`src/rtl/mod_rst_seq.sv`:
```
// rtl/mod_rst_seq.sv - PLL lock qualifier and fabric reset sequencer
//
// Purpose:
//   Sits directly downstream of the PLL wrapper and runs on the PLL output clock.
//   It synchronises the PLL lock flag and requires lock to stay high for LOCK_CYCLES.
//   Reset is then held for HOLD_CYCLES more, and after that a synchronously deasserted
//   active-low reset is released to the fabric.
//   Any loss of lock re-asserts reset and restarts qualification from scratch.
//   Losses seen while running are counted for debug.
//
// Optional feature:
//   RST_SEQ_LOSS_CNT_EN - when defined, o_loss_cnt is a saturating count of RUN->WAIT
//   lock-loss events. When undefined, the counter is absent and o_loss_cnt reads zero.
//
// Ports:
//   i_clk       in   1      PLL output clock
//   i_rst_n     in   1      asynchronous active-low reset for every flop
//   i_locked    in   1      PLL lock flag, asynchronous to i_clk
//   o_rst_n     out  1      fabric reset, active-low; async assert, sync deassert
//   o_state     out  2      FSM state (WAIT=0, QUAL=1, HOLD=2, RUN=3)
//   o_loss_cnt  out  CNT_W  saturating RUN->WAIT lock-loss count

module mod_rst_seq #(
  parameter int SYNC_STAGES = 2,
  parameter int LOCK_CYCLES = 1024,
  parameter int HOLD_CYCLES = 16,
  parameter int CNT_W       = 8
) (
  input  logic             i_clk,
  input  logic             i_rst_n,
  input  logic             i_locked,
  output logic             o_rst_n,
  output logic [1:0]       o_state,
  output logic [CNT_W-1:0] o_loss_cnt
);

  localparam logic [1:0] ST_WAIT = 2'd0;
  localparam logic [1:0] ST_QUAL = 2'd1;
  localparam logic [1:0] ST_HOLD = 2'd2;
  localparam logic [1:0] ST_RUN  = 2'd3;

  // The phase counter is sized for the longer of the two windows. It is cleared on
  // every transition, so it never needs to wrap.
  localparam int MAX_CYC = (LOCK_CYCLES > HOLD_CYCLES) ? LOCK_CYCLES : HOLD_CYCLES;
  localparam int PH_W    = $clog2(MAX_CYC) + 1;

  localparam logic [PH_W-1:0] LOCK_LAST = PH_W'(LOCK_CYCLES - 1);
  localparam logic [PH_W-1:0] HOLD_LAST = PH_W'(HOLD_CYCLES - 1);

  logic [SYNC_STAGES-1:0] sync_q;
  logic                   lock_s;
  logic [1:0]             state_q, state_d;
  logic [PH_W-1:0]        cnt_q, cnt_d;
  logic                   rst_n_q;

  // Lock synchroniser. Only the last stage is ever looked at.
  always_ff @(posedge i_clk or negedge i_rst_n) begin
    if (!i_rst_n) begin
      sync_q <= '0;
    end else begin
      sync_q <= {sync_q[SYNC_STAGES-2:0], i_locked};
    end
  end

  assign lock_s = sync_q[SYNC_STAGES-1];

  // Any drop of lock_s sends the FSM straight back to WAIT with the counter cleared.
  // No partial qualification credit survives a glitch.
  always_comb begin
    state_d = state_q;
    cnt_d   = cnt_q;
    case (state_q)
      ST_WAIT: begin
        cnt_d = '0;
        if (lock_s) state_d = ST_QUAL;
      end
      ST_QUAL: begin
        if (!lock_s) begin
          state_d = ST_WAIT;
          cnt_d   = '0;
        end else if (cnt_q == LOCK_LAST) begin
          state_d = ST_HOLD;
          cnt_d   = '0;
        end else begin
          cnt_d = cnt_q + PH_W'(1);
        end
      end
      ST_HOLD: begin
        if (!lock_s) begin
          state_d = ST_WAIT;
          cnt_d   = '0;
        end else if (cnt_q == HOLD_LAST) begin
          state_d = ST_RUN;
          cnt_d   = '0;
        end else begin
          cnt_d = cnt_q + PH_W'(1);
        end
      end
      ST_RUN: begin
        cnt_d = '0;
        if (!lock_s) state_d = ST_WAIT;
      end
      default: begin
        state_d = ST_WAIT;
        cnt_d   = '0;
      end
    endcase
  end

  // o_rst_n is registered from the next-state decode. This way it is glitch-free, it
  // rises in the same edge that enters RUN, and it falls in the same edge that leaves RUN.
  always_ff @(posedge i_clk or negedge i_rst_n) begin
    if (!i_rst_n) begin
      state_q <= ST_WAIT;
      cnt_q   <= '0;
      rst_n_q <= 1'b0;
    end else begin
      state_q <= state_d;
      cnt_q   <= cnt_d;
      rst_n_q <= (state_d == ST_RUN);
    end
  end

  assign o_rst_n = rst_n_q;
  assign o_state = state_q;

`ifdef RST_SEQ_LOSS_CNT_EN
  logic [CNT_W-1:0] loss_q;
  logic             loss_evt;

  // Only a loss that happens while running counts. Drops during qualification are
  // expected PLL behaviour and are not counted.
  assign loss_evt = (state_q == ST_RUN) && (state_d == ST_WAIT);

  always_ff @(posedge i_clk or negedge i_rst_n) begin
    if (!i_rst_n) begin
      loss_q <= '0;
    end else if (loss_evt && (loss_q != {CNT_W{1'b1}})) begin
      loss_q <= loss_q + CNT_W'(1);
    end
  end

  assign o_loss_cnt = loss_q;
`else
  assign o_loss_cnt = '0;
`endif

endmodule

```
`config.mk`:
```
export PLATFORM = asap7
export DESIGN_NAME = mod_rst_seq
export DESIGN_NICKNAME = d
export VERILOG_FILES = /design/src/rtl/mod_rst_seq.sv
export SDC_FILE = /design/constraint.sdc
export NUM_CORES = 1
export LEC_CHECK = 0
export BUFFER_PORTS_ARGS = -buffer_cell BUFx4_ASAP7_75t_R
export CORE_MARGIN = 1
export CORE_UTILIZATION = 40
export CORNER = WC
export CTS_CLUSTER_DIAMETER = 5
export CTS_CLUSTER_SIZE = 20
export DETAILED_ROUTE_END_ITERATION = 8
export PLACE_DENSITY = 0.59
export RECOVER_POWER = 50
export SETUP_SLACK_MARGIN = 2.0
export SYNTH_ARGS = -nofsm -noshare
export SYNTH_HDL_FRONTEND = slang
export SYNTH_SLANG_ARGS = --single-unit
```
`constraint.sdc`:
```
# times in ps, capacitances in fF
create_clock -name i_clk -period 509 [get_ports i_clk]
set_clock_uncertainty 20 [all_clocks]
set_input_delay 76.35 -clock i_clk [delete_from_list [all_inputs] [get_ports i_clk]]
set_output_delay 76.35 -clock i_clk [all_outputs]
set_load 0.5 [all_outputs]
```
* Word-level counts from Yosys, hierarchy flattened
Index checks and enable logic that the tools add are counted.
** Cells by class
- $add $sub $neg :: 1
- Multiplexer cells :: 12
- Reductions and logical operators :: 2
- Equal/unequal tests :: 6
** Operators with widths (count)
- 2-to-1 mux 11 bit :: 4
- case mux 11 bit (3 select lines) :: 1
- 2-to-1 mux 2 bit :: 6
- adder 11 x 1 -> 11 bit, second input constant :: 1
- == test 11 x 10 -> 1 bit, second input constant :: 1
- == test 11 x 4 -> 1 bit, second input constant :: 1
- case mux 2 bit (4 select lines) :: 1
- == test 2 bit, second input constant :: 3
- == test 2 x 1 -> 1 bit, second input constant :: 1
- zero test 2 bit :: 1
- OR reduction 2 bit :: 1
** Word-level totals
- Output and inout bits :: 11
- Word-level logic and storage cells :: 25
- Input port bits :: 3
- Flip-flop bits (word level) :: 16

* Depth between registers and ports, before layout
- Depth in word-level cells :: 5
- Mapped depth :: 5
- Mapped depth without buffers :: 4

* Worst setup path after synthesis
Ideal clock, no wire load.
- Path type :: reg-to-reg
- Start point :: reg cnt_q[1]
- End point :: reg state_q[1], in the netlist o_state[1]
- Stages on the path, launching flop included :: 6
- Setup slack :: 57.1 ps
- Data required time :: 455.7 ps
- Path buffers :: 1
- Arrival time :: 398.6 ps
- Path through :: DFFASRHQNx1 OR5x2 OR5x1 NOR2x1 AO32x1 BUFx2
** Between the ends
- Word-level cells in the longest chain between the ends :: 4
- Elaborated cells between the ends (all ways) :: 7
- Classes of those cells :: eq/ne: 2; mux: 5
** Ends and longest elaborated chain
- start: declaration :: line 53 : logic [PH_W-1:0] cnt_q, cnt_d;
- start signal: assignment :: line 119 : cnt_q <= cnt_d;
- == test 11 x 4 -> 1 bit or == test 11 x 10 -> 1 bit (tied branches) :: line 92, 81
- 2-to-1 mux 2 bit, on equally long branches :: line 92, 81
- 2-to-1 mux 2 bit, on equally long branches :: line 89, 78
- case mux 2 bit (4 select lines) (*) :: line 72 : case (state_q)
- via state_d[1] :: line 52 : logic [1:0] state_q, state_d;
- end signal: assignment :: line 118 : state_q <= state_d;
- end: declaration :: line 52
The timed path passes the listed nets; every way through them passes the cells marked *.

* Worst setup path in the final report
- Start point :: reg cnt_q[1]
- End point :: reg cnt_q[10]
** Between the ends
- Word-level cells in the longest chain between the ends :: 4
- Elaborated cells between the ends (all ways) :: 8
- Classes of those cells :: add/sub: 1; eq/ne: 2; mux: 5
** Ends and longest elaborated chain (line)
- adder 11 x 1 -> 11 bit, or another cell as far along :: 85, 96
- 2-to-1 mux 11 bit, on equally long branches :: 81, 92
- 2-to-1 mux 11 bit, on equally long branches :: 78, 89
- case mux 11 bit (3 select lines) (*) :: 72
- via cnt_d[10] :: 53
Marked as above.

==> results.md <==
* M4 Use GR at 0.0152
* Number of global-route vias before repair at 738
* GR peak layer: M2
* Pwr dens at 3020 nW/um^2
* Final instance area at about 14 sq um
* Crit Path Category: flop to flop
* Clock root buffer: BUFx2
* CP endpoint kind: flop
* GRT overflow at 0
* Mapped Avg Cell Area at around 0.15 sq um
* Half-perimeter wire length after placement at 146 microns
* R2R Path End: cnt_q[10]$_DFF_PN0_
* Post-DR wirelength/cell at 1.29 microns
* Synth top area cells: DFFASRHQNx1 51%, AND3x1 6.6%, BUFx2 5.5%
* FP Rows at 19
* Cell taking the most area after synthesis: DFFASRHQNx1
* P&R area growth vs syn at 21.0%
* Sequential element share of the synthesized area at 0.507
* Async SR Flop Fraction at 1.00
* Worst setup SP type: flop
* Residual DRC at 0
* Max Cap Viol at 0
* WP data required at 551 ps
* Hold WC Path Type: primary input to asynchronous set/reset pin
* Fmax at around 2200 MHz
* Drt first pass iters at 3
* Min cycle time layout at 461 ps
* Ys flop type: DFFASRHQNx1
* Post-synth top area share at 0.507
* Starting Density at 0.432
* R2r setup slk at between 40 and 50 ps
* M3 Track Usage GR at 0.0868
* Final Max Tran Viols at 0
* Library cells used by synthesis at 26
* Status: finished clean
* Synth Cell Area at 12.0 sq um
* RSZ-0062 raised after global routing: false
* Final period util at 0.906
* Multi-input logic area at 4.86 sq um
* Max FO, Critical Path at 7
* Clock Latency Late Sink at 64 ps
* DIE AREA at 55.8 sq um
* Slew @ Worst Pin at 105 ps
* Most common cell in the netlist: DFFASRHQNx1
* Share of cells above drive strength 1 at 0.248
* M3 routed WL at approximately 89 microns
* Iteration-0 DRC Markers at 46
* DIE WIDTH at approximately 7.5 microns
* TritonCTS clock tree: built
* Register area at 6.07 sq um
* Antenna Cells at 0
* Port-buffer cells at 5
* Die height at 7.47 microns
* VDD IR-drop max at 1330 uV
* Synth top cells by count: 16 x DFFASRHQNx1, 9 x AND3x1, 9 x BUFx2
* R2r startpoint: cnt_q[1]$_DFF_PN0_
* First-pass GRT wire length at 331 microns
* Data arrival, critical path at 503 ps
* Final hold violations at 0
* Largest net degree at the start of global routing at 17
* LEAKAGE at roughly 130 nW
* Global Route Usage Sum at 0.0453
* Final nets at ~110
* Htree depth at 1
* Gp weighted congestion at approximately 0.48
* Total Wirelength at around 190 microns
* #FFs+latches synth at 16
* Placed Area at ~14 sq um
* M2 global-route usage at 0.101
* M2 Wirelength at 73 microns
* Slew headroom at 0.673
* Maximum clock insertion buffer count at 2
* Final Util at 0.523
* Cells after Synth at 80
* CTS buffer count at 3
* Final setup fails at 0
* Vias at 725
* Total number of yosys warnings at 1
* I/O pin count at 14
* Fillers at 160
* Clk sink count at 16
* Worst r2r path cells at 4
* Post-route ant nets at 0
* M4 routed WL at 16 microns
* Core area at 27.7 sq um
* Clk pin slew, worst setup/hold paths at 45 ps
* Final TNS setup at 0 ps
* Via/cell ratio at 5.07
## layout by cell type (no fill, tap or decap), types with 2 or more instances in the layout
master and n:
AND2x2 5, OR5x1 2, BUFx2 7, DFFASRHQNx1 16
NOR2x1 2, BUFx4 4, INVx1 7, NAND2x1 7
OR4x2 3, OR3x1 2, TIEHIx1 16, AND3x1 9
AO21x1 3, TIELOx1 8
## registers in the layout, indices dropped and copies added, names as in the netlist
signal,count
sync_q,2
o_rst_n,1
o_state,2
cnt_q,11
## per-layer routing
metal | share of wire | up-vias
M1 | - | 292
M2 | 0.39 | 395
M3 | 0.48 | 30
M4 | 0.086 | 8
M5 | 0.027 | 0
M6 | 0 | 0
M7 | 0 | -
## power breakdown
group	switching [mW]	internal [mW]	total, mW
combinational	0.00319	0.00231	0.00559
clock	0.00903	0.00988	0.0189
sequential	0.000857	0.0183	0.0192
## worst max-delay path by stage
stage / start / to
after global placement: cnt_q[1]$_DFF_PN0_ / cnt_q[10]$_DFF_PN0_
after detailed placement: cnt_q[1]$_DFF_PN0_ / cnt_q[10]$_DFF_PN0_
after floorplan: cnt_q[1]$_DFF_PN0_ / o_state[1]$_DFF_PN0_
after global routing: cnt_q[1]$_DFF_PN0_ / cnt_q[10]$_DFF_PN0_
after CTS: cnt_q[1]$_DFF_PN0_ / cnt_q[10]$_DFF_PN0_
final: cnt_q[1]$_DFF_PN0_ / cnt_q[10]$_DFF_PN0_
## logic make-up (layout without fill, tap and decap cells)
kind of cell           after synthesis  count (layout)  synth area share
buffers and inverters               16              19            0.0804
AO/OA/AOI/OAI                       10              10             0.105
AND/OR/NAND/NOR                     34              34             0.274
flip-flops                          16              16             0.507
other                                2              24           0.00731
XOR/XNOR                             2               2            0.0268
## area by class of cell
class | count | area share
inverters | 7 | 0.0211
flip-flops and latches | 16 | 0.419
clock buffers | 4 | 0.0272
tie cells | 24 | 0.0725
repair buffers | 8 | 0.0483
well taps | 38 | 0.0765
multi-input cells | 46 | 0.335
## stage by stage
stage / worst slack [ps] / hold WS (ps) / std cells / power, mW
2_1_floorplan: 57.1 / 28.1 / 102 / 0.0240
3_3_place_gp: 55.4 / 48.6 / 137 / 0.0251
3_5_place_dp: 50.6 / 49.4 / 137 / 0.0252
4_1_cts: 45.4 / 13.7 / 143 / 0.0441
5_1_grt: 38.9 / 16.9 / 143 / 0.0454
6_report: 47.6 / 16.6 / 143 / 0.0437
## timing repair
item / CTS / global route
hold endpoints to repair: 17 / 0
setup buffers: 0 / 0
hold buffers: 2 / 0
resized for setup: 0 / 0
## worst max-delay path, cell delays in order (launching register included)
cell and delay, ps:
DFFASRHQNx1 122, OR5x2 112, OR5x1 100, OA221x2 66
AO21x2 39
No activity file was read; power rests on OpenSTA's default activity.
